<file path="config.mk">
export PLATFORM = asap7
export DESIGN_NAME = alu_disp_seq
export DESIGN_NICKNAME = d
export VERILOG_FILES = /design/src/rtl/alu_disp_seq.sv
export SDC_FILE = /design/constraint.sdc
export NUM_CORES = 1
export LEC_CHECK = 0
export BUFFER_PORTS_ARGS = -buffer_cell BUFx4_ASAP7_75t_R
export CORE_MARGIN = 0.75
export CORE_UTILIZATION = 44
export CORNER = BC
export CTS_BUF_LIST = BUFx8_ASAP7_75t_R
export DETAILED_ROUTE_END_ITERATION = 7
export HOLD_SLACK_MARGIN = 5.0
export PLACE_DENSITY_LB_ADDON = 0.12
export SETUP_SLACK_MARGIN = 10.0
export SLEW_MARGIN = 20
export SYNTH_ARGS = -nofsm -noshare
export SYNTH_HDL_FRONTEND = slang
export SYNTH_SLANG_ARGS = --single-unit
</file>
<file path="constraint.sdc">
# times in ps, capacitances in fF
create_clock -name clk -period 280 [get_ports clk]
set_input_delay 28 -clock clk [delete_from_list [all_inputs] [get_ports clk]]
set_output_delay 28 -clock clk [all_outputs]
set_load 5 [all_outputs]
</file>
<file path="src/rtl/alu_disp_seq.sv">
// rtl/alu_disp_seq.sv - registered ALU with octal/Gray time-multiplexed 7-segment display
// Optional feature macro ALU_OVF_FLAG_EN adds ovf_out and a DP bit (seg_out[7]).
module alu_disp_seq #(
  parameter int W        = 5,
  parameter int NDIG     = 2,
  parameter int SCAN_DIV = 1024
) (
  input  logic            clk,
  input  logic            rst_n,
  input  logic [W-1:0]    a_in,
  input  logic [W-1:0]    b_in,
  input  logic [1:0]      op_in,
  input  logic            mode_in,
  input  logic            start_in,
  output logic            busy_out,
  output logic            done_out,
  output logic [W:0]      result_out,
`ifdef ALU_OVF_FLAG_EN
  output logic            ovf_out,
  output logic [7:0]      seg_out,
`else
  output logic [6:0]      seg_out,
`endif
  output logic [NDIG-1:0] dig_out
);

  localparam int RW = W + 1;
  localparam int DW = 3 * NDIG;
  localparam int CW = $clog2(SCAN_DIV);
  localparam int IW = (NDIG > 1) ? $clog2(NDIG) : 1;

  typedef enum logic [1:0] {IDLE, CALC, DONE} state_t;

  state_t          state;
  logic [W-1:0]    a_r, b_r;
  logic [1:0]      op_r;
  logic            mode_r;
  logic [RW-1:0]   add_res, sub_res, alu_res;
  logic [CW-1:0]   scan_cnt;
  logic [IW-1:0]   dig_idx;
  logic [RW-1:0]   disp_val;
  logic [DW-1:0]   disp_ext;
  logic [2:0]      cur_digit;

  assign add_res = {1'b0, a_r} + {1'b0, b_r};
  assign sub_res = {1'b0, a_r} - {1'b0, b_r};

  always_comb begin
    alu_res = '0;
    case (op_r)
      2'b00:   alu_res = add_res;
      2'b01:   alu_res = sub_res;
      2'b10:   alu_res = {1'b0, a_r & b_r};
      default: alu_res = {1'b0, a_r | b_r};
    endcase
  end

`ifdef ALU_OVF_FLAG_EN
  logic alu_ovf;

  // Signed overflow: operands agree (ADD) or differ (SUB) in sign and the W-bit result disagrees with A.
  always_comb begin
    alu_ovf = 1'b0;
    case (op_r)
      2'b00:   alu_ovf = (a_r[W-1] == b_r[W-1]) && (add_res[W-1] != a_r[W-1]);
      2'b01:   alu_ovf = (a_r[W-1] != b_r[W-1]) && (sub_res[W-1] != a_r[W-1]);
      default: alu_ovf = 1'b0;
    endcase
  end
`endif

  always_ff @(posedge clk or negedge rst_n) begin
    if (!rst_n) begin
      state      <= IDLE;
      a_r        <= '0;
      b_r        <= '0;
      op_r       <= '0;
      mode_r     <= 1'b0;
      busy_out   <= 1'b0;
      done_out   <= 1'b0;
      result_out <= '0;
`ifdef ALU_OVF_FLAG_EN
      ovf_out    <= 1'b0;
`endif
    end else begin
      case (state)
        IDLE: begin
          done_out <= 1'b0;
          if (start_in) begin
            a_r      <= a_in;
            b_r      <= b_in;
            op_r     <= op_in;
            mode_r   <= mode_in;
            busy_out <= 1'b1;
            state    <= CALC;
          end
        end
        CALC: begin
          result_out <= alu_res;
`ifdef ALU_OVF_FLAG_EN
          ovf_out    <= alu_ovf;
`endif
          busy_out   <= 1'b0;
          done_out   <= 1'b1;
          state      <= DONE;
        end
        default: begin
          done_out <= 1'b0;
          busy_out <= 1'b0;
          state    <= IDLE;
        end
      endcase
    end
  end

  function automatic logic [6:0] seg7(input logic [2:0] v);
    case (v)
      3'd0:    seg7 = 7'h3F;
      3'd1:    seg7 = 7'h06;
      3'd2:    seg7 = 7'h5B;
      3'd3:    seg7 = 7'h4F;
      3'd4:    seg7 = 7'h66;
      3'd5:    seg7 = 7'h6D;
      3'd6:    seg7 = 7'h7D;
      default: seg7 = 7'h07;
    endcase
  endfunction

  assign disp_val = mode_r ? (result_out ^ (result_out >> 1)) : result_out;

  always_comb begin
    disp_ext           = '0;
    disp_ext[RW-1:0]   = disp_val;
    cur_digit          = disp_ext[3*int'(dig_idx) +: 3];
  end

  // seg_out and dig_out are both registered from the same dig_idx, so they switch on the same edge.
  always_ff @(posedge clk or negedge rst_n) begin
    if (!rst_n) begin
      scan_cnt <= '0;
      dig_idx  <= '0;
      dig_out  <= NDIG'(1);
`ifdef ALU_OVF_FLAG_EN
      seg_out  <= 8'h3F;
`else
      seg_out  <= 7'h3F;
`endif
    end else begin
      if (scan_cnt == CW'(SCAN_DIV - 1)) begin
        scan_cnt <= '0;
        dig_idx  <= (dig_idx == IW'(NDIG - 1)) ? '0 : dig_idx + 1'b1;
      end else begin
        scan_cnt <= scan_cnt + 1'b1;
      end
      dig_out <= NDIG'(1) << dig_idx;
`ifdef ALU_OVF_FLAG_EN
      seg_out <= {ovf_out, seg7(cur_digit)};
`else
      seg_out <= seg7(cur_digit);
`endif
    end
  end

endmodule

</file>
Yosys cells after proc, flatten, opt, wreduce, memory -nomap -nowiden. Index checks and enable logic that the tools add are counted.

Add/subtract/negate cells: 4. Multiply operators: 1. Equality and inequality tests: 11. Shift operators: 2. Muxes and demuxes: 10. Bitwise gates (word level): 3. Reductions and logical operators: 4.

Operator list (count): case mux 7 bit (7 select lines) (1); case mux 6 bit (3 select lines) (1); adder 10 x 1 -> 10 bit (second input constant) (1); == test 10 bit (second input constant) (1); 2-to-1 mux 10 bit (1); == test 3 bit (second input constant) (3); adder 5 x 5 -> 6 bit (1); == test 3 x 2 -> 1 bit (second input constant) (2); 2-to-1 mux 6 bit (1); variable part select 6 x 4 -> 3 bit (1); subtractor 5 x 5 -> 6 bit (1); bitwise XOR 6 x 5 -> 6 bit (1); AND 5 bit (1); OR 5 bit (1); == test 2 x 1 -> 1 bit (second input constant) (2); logical NOT 2 bit (2); 2-to-1 mux 1 bit (4); case mux 2 bit (2 select lines) (1); == test 3 x 1 -> 1 bit (second input constant) (1); logical NOT 3 bit (1); multiplier 2 x 1 -> 3 bit (first input constant) (1); == test 2 bit (second input constant) (1); 2-to-1 mux 2 bit (1); inequality test 2 bit (second input constant) (1); other kinds (3) (3).

Flip-flop bits (word level): 43. Bits of input ports: 16. Output and inout bits: 17. Word-level logic and storage cells: 47.

Depth between registers and ports, before layout. Gate-level depths: netlist of run 1.

Word-level depth: 5. Gate-level depth with buffers: 12. Mapped depth without buffers: 11.

Least setup slack after synthesis of run 1. OpenSTA, ideal clock, no wires.

Path type: reg2reg. Start: reg op_r[1]. End: reg result_out[5]. Library setup time: 5.7 ps. Data arrival time: 262.8 ps. Required time: 274.3 ps. Setup slack: 11.5 ps. Cell stages (with the launch flop): 12. Path buffers: 1. Clock period less this slack: 268.5 ps. Cells stage by stage: DFFASRHQNx1 > BUFx2 > AO21x1 > XOR2x2 > FAx1 > INVx1 > FAx1 > INVx1 > MAJx2 > MAJx2 > OR2x2 > AO22x1.

Word-level cells in the longest chain between the ends: 2. Elaborated cells on any way between the ends: 4. Classes of those cells: 2 x eq/ne; 1 x mux; 1 x reduce/logical.

RTL lines: from (decl) (line 36) `logic [1:0] op_r;`; from (signal assigned) (line 92) `op_r <= op_in;`; == test 2 bit, or another cell as far along (line 50) `case (op_r)`; case mux 6 bit (3 select lines) * (line 50); to (signal assigned) (line 99) `result_out <= alu_res;`; to (decl) (line 17) `output logic [W:0] result_out,`.

Mark *: on every way between the ends. The rest lies on a longest branch, timed or not. A chain may end at the register's enable or synchronous reset.

Worst setup path in the final report of run 1.
Start: reg op_r[0]. End: reg result_out[5].

Same word-level chain as after synthesis.

==> impl_metrics.tcl, run 1 <==
set metrics [dict create \
    die_y_um 9.95 \
    endpoint_kind "flip-flop" \
    fillers 387 \
    tightest_slew_ps 83.8 \
    hold_violations 0 \
    vias_per_cell 5.64 \
    crit_required_ps 312 \
    routabilityCongestion 0.529 \
    grt_pass1_wl_um 784 \
    drc_errors 0 \
    area_growth_pct 24.5 \
    maxSlewViolCount 0 \
    cp.arrival_ps 292 \
    tns_ps 0 \
    cts_tree "done" \
    fp-row-count 31 \
    syn_avg_cell_area_um2 0.156 \
    finalCritPeriodShare 0.930 \
    path_clk_slew_ps 13 \
    clock_latency_ps 37 \
    period_needed_ps 260 \
    hp-class "in2async" \
    ys_async_sr_fraction 1.00 \
    cts_setup_buffers 0 \
    drt-pass1-iter-count 2 \
    synth_top_area_frac 0.506 \
    netlist_area_um2 31.4 \
    grtUsageTotal 0.0612 \
    clk_path_buf_depth 2 \
    antennaDiodeCount 0 \
    cts-root-buf "BUFx8" \
    htree_levels 2 \
    grt_pass1_vias 1817 \
    ios 33 \
    p_leak_uw 0.0197 \
    start_kind "flip-flop" \
    cts_hold_buf 0 \
    finalWirelength_um 461 \
    dieArea_um2 99.1 \
    ff2ff_path_depth 11 \
    yosysSeqAreaShare 0.506 \
    fin_skew_ps 2.30 \
    initialDrtViolationCount 14 \
    worstReg2RegEnd "result_out[5]" \
    vdd_drop_max_v 0.00577 \
    ys_top_cells_by_area "DFFASRHQNx1 51%, AO21x1 5.6%, XOR2x2 5.1%, NOR2x1 4.2%, INVx1 3.8%" \
    crit_path_start "op_r[0]" \
    clock.fmax_mhz 3840 \
    core_area_um2 70.5 \
    synth_warnings 1 \
    drive_above_1_share 0.315 \
    final_nets 296 \
    rr_startpoint "op_r[0]" \
    start_util 0.446 \
    place_hpwl_um 339 \
    relSlewSlack 0.738 \
    cts_resized 0 \
    yosys.area.top_type "DFFASRHQNx1" \
    crit_path_end "result_out[5]" \
    grt_overflow 0 \
    whs_ps 5.36 \
    synth_cells 202 \
    synth_flop_cell "DFFASRHQNx1" \
    synth-seq-cells 42 \
    grt_max_degree 43 \
    status "completed" \
    cp_max_fo 7 \
    port_buffers 32 \
    die_w_um 9.95 \
    drtAntennaViolNets 0 \
    powerDensity_nw_per_um2 27100 \
    vias 1924 \
    cts_buffers 5 \
    setup_viol 0 \
    post_drt_wl_per_cell_um 1.35 \
    regToRegSetupSlack_ps 20 \
    grt_setup_unrepaired "false" \
    clock-sinks 42 \
    cap_violations 0 \
    crit_type "reg2reg" \
    synth_cell_types 29 \
]
-- how the worst min path moves through the flow --
| stage | end | slack, ps |
|---|---|---|
| after floorplan | dig_out[0] | 2 |
| after global placement | scan_cnt[0] | 43 |
| after detailed placement | scan_cnt[0] | 43 |
| after CTS | dig_out[1] | 6 |
| after global routing | result_out[4] | 7 |
| final | result_out[4] | 5 |
-- kinds of logic (layout without fill, tap and decap cells) --
logic type,Yosys count,count (layout),share of synthesized area
AOI/OAI and AO/OA,41,41,0.135
xor gates and xnor gates,19,19,0.0978
adders and majority gates,11,11,0.0505
buffers and inverters,36,72,0.0589
DFF,42,42,0.506
other,1,42,0.00139
and+or+nand+nor,52,52,0.150
-- through the flow --
stage	power [uW]	instance area, um^2	utilization	setup slack (ps)	std cells
floorplan	802	33.2	-	11.5	243
global placement	896	38.1	0.540	26.2	333
detailed placement	900	38.1	0.540	23.7	333
CTS	1070	39.1	0.555	20.4	341
global route	1100	39.1	0.555	10.4	341
finish	1060	39.1	0.555	19.6	341
-- area by class of cell --
class	count	area (um^2)	area share
multi-input cells	123	13.6	0.348
tie cells	42	1.84	0.0469
flip-flops and latches	42	15.9	0.407
repair buffers	36	3.62	0.0924
well taps	62	1.81	0.0462
clock inverters	3	0.204	0.00521
clock buffers	5	0.875	0.0223
inverters	28	1.25	0.0320
-- power breakdown --
group | internal [uW] | switching [uW]
clock network | 85.9 | 80.7
registers | 269 | 60.7
logic | 301 | 263
total | 656 | 404
-- per-layer routing --
metal  routed length (um)  track usage  up-vias
M3                    236        0.124       58
M6                      0            0        0
M5                     14       0.0203        0
M4                     23       0.0219       18
M1                      -            -      752
M2                    186        0.133     1096
M7                      0            0        -
-- critical path, stage by stage (launching register included) --
cell	delay [ps]
DFFASRHQNx1	49
INVx3	13
AO21x1	17
XOR2x2	22
FAx1	17
INVx1	18
FAx1	27
INVx1	12
MAJx2	23
MAJx2	21
OR2x2	16
AO22x1	18
-- cell usage in the layout (no fill, tap or decap), drive strengths merged, types with 2 or more instances in the layout --
cell type,count
XOR2,10
DFFASRHQN,42
NOR2,16
AND3,6
AND4,2
OAI21,7
AOI21,3
INV,31
OR2,4
OR3,11
BUF,41
OA21,5
AO22,2
XNOR2,9
MAJ,9
TIEHI,42
OA211,2
NAND2,7
AO21,20
FA,2
AND2,5
-- registers in the layout, indices dropped and copies added (netlist names) --
signal,count
result_out,6
scan_cnt,10
busy_out,1
done_out,1
dig_idx,1
seg_out,7
a_r,5
dig_out,2
mode_r,1
op_r,2
b_r,5
state,1
-- cell usage after synthesis, types with 5 or more instances --
cell type    count
INVx1           27
OA21x2           5
OR3x1           10
AO21x1          20
AND2x2           5
NOR2x1          15
NAND2x1          7
AND3x1           6
MAJx2            9
BUFx2            7
XNOR2x2          7
DFFASRHQNx1     42
XOR2x2          10
OAI21x1          7
No activity file was read; power rests on OpenSTA's default activity.
==> run 2, diff against run 1 <==
--- a/config.mk
+++ b/config.mk
@@ -13,6 +13,7 @@
 export DETAILED_ROUTE_END_ITERATION = 7
 export HOLD_SLACK_MARGIN = 5.0
 export PLACE_DENSITY_LB_ADDON = 0.12
+export RECOVER_POWER = 100
 export SETUP_SLACK_MARGIN = 10.0
 export SLEW_MARGIN = 20
 export SYNTH_ARGS = -nofsm -noshare
==> impl_metrics.tcl, run 2 (synthesized netlist as in run 1, its figures left out) <==
set metrics [dict create \
    status "completed" \
    grtUsageTotal 0.0612 \
    fin_skew_ps 2.27 \
    swShare 0.381 \
    routabilityCongestion 0.529 \
    grt_max_degree 43 \
    worstHoldEndpoint "b_r[0]" \
    htree_levels 2 \
    crit_path_start "op_r[0]" \
    drive_above_1_share 0.312 \
    worstReg2RegEnd "result_out[5]" \
    clk_path_buf_depth 2 \
    fillers 388 \
    ff2ff_path_depth 11 \
    cts_setup_buffers 0 \
    cts-root-buf "BUFx8" \
    largestRegisters "scan_cnt (10), seg_out (7), result_out (6)" \
    setup_viol 0 \
    cts_buffers 5 \
    drc_errors 0 \
    drtAntennaViolNets 0 \
    grt_setup_unrepaired "false" \
    antennaDiodeCount 0 \
    grt_pass1_wl_um 784 \
    maxSlewViolCount 0 \
    final_cell_mix "42 x DFFASRHQNx1, 42 x TIEHIx1, 31 x BUFx4, 28 x INVx1, 20 x AO21x1" \
    largest_reg_flops 10 \
    cp_max_fo 7 \
    grt_pass1_vias 1817 \
    final_nets 296 \
    finalCritPeriodShare 0.929 \
    p_clk_frac 0.157 \
    pwr-share-comb 0.531 \
    start_kind "flip-flop" \
    fp-row-count 31 \
    cp.arrival_ps 292 \
    vias_per_cell 5.65 \
    powerDensity_nw_per_um2 27100 \
    cts_tree "done" \
    hp-start "b_in[0]" \
    drt-pass1-iter-count 2 \
    tightest_slew_ps 145 \
    die_y_um 9.95 \
    cts_hold_buf 0 \
    p_leak_uw 0.0195 \
    ios 33 \
    p_int_uw 656 \
    clock-sinks 42 \
    hold_violations 0 \
    grt_overflow 0 \
    die_w_um 9.95 \
    clock_latency_ps 37 \
    endpoint_kind "flip-flop" \
    fin_cells 341 \
    vdd_drop_max_v 0.00576 \
    regToRegSetupSlack_ps 20 \
    crit_type "reg2reg" \
    relSlewSlack 0.548 \
    dieArea_um2 99.1 \
    start_util 0.446 \
    seqPwrFrac 0.312 \
    path_clk_slew_ps 14 \
    tns_ps 0 \
    clock.fmax_mhz 3840 \
    post_drt_wl_per_cell_um 1.35 \
    place_hpwl_um 339 \
    placedCellCount 333 \
    vias 1928 \
    port_buffers 32 \
    area_growth_pct 24.2 \
    cap_violations 0 \
    initialDrtViolationCount 18 \
    period_needed_ps 260 \
    p_switching_uw 404 \
    hold_depth 2 \
    hp-class "in2reg" \
    finalWirelength_um 460 \
    cts_resized 0 \
    rr_startpoint "op_r[0]" \
    crit_required_ps 312 \
    largest_register "scan_cnt" \
    core_area_um2 70.5 \
]
-- run 2: cell types whose count changed in the layout (fill, tap and decap cells not counted) --
cell   before  now
BUFx2       0    3
OR3x1      10   11
OR3x2       1    0
BUFx3       4    2
BUFx4      32   31
-- run 2: how the worst max path moves through the flow --
stage / to / slack (ps)
floorplan: result_out[5] / 12
global route: result_out[5] / 10
CTS: result_out[5] / 20
global placement: result_out[5] / 26
detailed placement: result_out[5] / 24
finish: result_out[5] / 20
-- run 2: worst max-delay path: stages, from the launching register on --
cell	delay, ps
DFFASRHQNx1	49
INVx3	13
AO21x1	17
XOR2x2	22
FAx1	17
INVx1	18
FAx1	27
INVx1	12
MAJx2	23
MAJx2	21
OR2x2	16
AO22x1	18
-- run 2: cell type report --
cell class,instances,area [um^2],share of cell area
clock buffers,5,0.875,0.0224
clock inverters,3,0.204,0.00522
inverters,28,1.25,0.0321
multi-input cells,123,13.6,0.349
flip-flops and latches,42,15.9,0.407
well taps,62,1.81,0.0463
tie cells,42,1.84,0.0470
repair buffers,36,3.56,0.0910
-- run 2: metal layers --
metal  global-route usage  wire length, um  part of all wire  vias to the layer above
M1                      -                -                 -                      752
M2                  0.133              184              0.40                     1098
M3                  0.124              238              0.52                       60
M4                 0.0219               24             0.052                       18
M5                 0.0203               14             0.030                        0
M6                      0                0                 0                        0
M7                      0                0                 0                        -
-- run 2: power groups by stage --
stage	Sequential, uW	Clock, uW	Combinational [uW]
6_report	330	166	563
5_1_grt	334	176	588
4_1_cts	331	169	567
3_5_place_dp	335	0	566
3_3_place_gp	334	0	562
2_1_floorplan	318	0	484
-- run 2: per-stage QoR --
stage	hold WS [ps]	utilization	instance area, um^2	worst slack [ps]	total power, uW
detailed placement	43.2	0.540	38.1	23.7	900
global route	7.29	0.554	39.1	10.4	1100
CTS	6.49	0.555	39.1	20.4	1070
global placement	42.7	0.540	38.1	26.2	896
floorplan	2.21	-	33.2	11.5	802
finish	8.07	0.554	39.1	19.8	1060
==> run 3, diff against run 2 <==
--- a/config.mk
+++ b/config.mk
@@ -7,7 +7,7 @@
 export LEC_CHECK = 0
 export BUFFER_PORTS_ARGS = -buffer_cell BUFx4_ASAP7_75t_R
 export CORE_MARGIN = 0.75
-export CORE_UTILIZATION = 44
+export CORE_UTILIZATION = 39
 export CORNER = BC
 export CTS_BUF_LIST = BUFx8_ASAP7_75t_R
 export DETAILED_ROUTE_END_ITERATION = 7
==> impl_metrics.tcl, run 3 (synthesized netlist as in run 1, its figures left out) <==
set metrics [dict create \
    endpoint_kind "flip-flop" \
    seq_area_um2 15.9 \
    clock-sinks 42 \
    grt_pass1_wl_um 806 \
    clk_path_buf_depth 2 \
    rr_startpoint "op_r[0]" \
    finalCritPeriodShare 0.933 \
    hold_violations 0 \
    vias_per_cell 5.38 \
    antennaDiodeCount 0 \
    worstReg2RegEnd "result_out[5]" \
    dieArea_um2 110 \
    fin_ws_ps 18.7 \
    start_util 0.394 \
    cp_max_fo 7 \
    fin_util 0.490 \
    maxSlewViolCount 0 \
    hp-start "b_in[0]" \
    clock_latency_ps 37 \
    fillers 446 \
    tightest_slew_ps 146 \
    regToRegSetupSlack_ps 19 \
    power_uw 1050 \
    cp.arrival_ps 293 \
    grt_setup_unrepaired "false" \
    cts_resized 0 \
    drtAntennaViolNets 0 \
    core_area_um2 79.9 \
    clock.fmax_mhz 3830 \
    grtUsageTotal 0.0563 \
    p_leak_uw 0.0195 \
    drive_above_1_share 0.308 \
    drc_errors 0 \
    setup_viol 0 \
    final_cell_mix "42 x DFFASRHQNx1, 42 x TIEHIx1, 31 x BUFx4, 29 x INVx1, 20 x AO21x1" \
    cts-root-buf "BUFx8" \
    finalWirelength_um 452 \
    crit_type "reg2reg" \
    cts_tree "done" \
    start_kind "flip-flop" \
    status "completed" \
    ios 33 \
    largest_register "scan_cnt" \
    crit_path_start "op_r[0]" \
    relSlewSlack 0.544 \
    cap_violations 0 \
    fin_skew_ps 2.73 \
    dr_wl_m3_um 233 \
    largest_reg_flops 10 \
    vdd_drop_max_v 0.00595 \
    powerDensity_nw_per_um2 26900 \
    port_buffers 32 \
    path_clk_slew_ps 14 \
    tns_ps 0 \
    route.m4.wl_um 27 \
    period_needed_ps 261 \
    postPlaceCellArea_um2 38.2 \
    hold_depth 2 \
    multiInputGateArea_um2 13.6 \
    largestRegisters "scan_cnt (10), seg_out (7), result_out (6)" \
    cts_setup_buffers 0 \
    die_y_um 10.5 \
    ff2ff_path_depth 11 \
    place_ws_ps 26.0 \
    area_growth_pct 24.5 \
    initialDrtViolationCount 36 \
    post_drt_wl_per_cell_um 1.31 \
    final_nets 296 \
    grt_overflow 0 \
    cts_hold_buf 0 \
    routabilityCongestion 0.525 \
    worstHoldEndpoint "b_r[0]" \
    final_area_um2 39.2 \
    grt_pass1_vias 1869 \
    htree_levels 2 \
    cts_buffers 5 \
    place_hpwl_um 347 \
    crit_required_ps 312 \
    drt-pass1-iter-count 2 \
    hp-class "in2reg" \
    grt_max_degree 43 \
    wl_m2_um 179 \
    vias 1856 \
    die_w_um 10.5 \
    fp-row-count 33 \
]
-- run 3: routing by layer --
metal,GRT usage,share of wire
M2,0.117,0.40
M3,0.118,0.52
M4,0.0217,0.060
M5,0.0184,0.024
M6,0,0
M7,0,0
-- run 3: worst max-delay path by stage --
stage	end	slack, ps
2_1_floorplan	result_out[5]	12
3_5_place_dp	result_out[5]	26
6_report	result_out[5]	19
5_1_grt	result_out[5]	9
3_3_place_gp	result_out[5]	26
4_1_cts	result_out[5]	23
-- run 3: critical path, cell delays in order, from the launching register on --
cell and delay [ps]:
DFFASRHQNx1 43, INVx1 21, AO21x1 19, XOR2x2 22
FAx1 17, INVx1 18, FAx1 26, INVx1 12
MAJx2 23, MAJx2 21, OR2x2 16, AO22x1 17
-- run 3: area by class of cell --
cell class	instances	share of cell area
repair buffers	36	0.0908
well taps	66	0.0491
multi-input cells	123	0.348
clock inverters	3	0.00521
inverters	28	0.0313
tie cells	42	0.0469
flip-flops and latches	42	0.407
clock buffers	5	0.0223
-- run 3: report_power, final --
part | switching (uW) | internal (uW)
logic | 260 | 300
clock network | 79.1 | 85.8
registers | 59.9 | 269
total | 399 | 655
-- run 3: per-stage QoR --
step                std cells  hold WS, ps
floorplan                 243         2.21
global placement          337         42.7
detailed placement        337         43.7
CTS                       345         6.72
global route              345         7.11
finish                    345         7.98
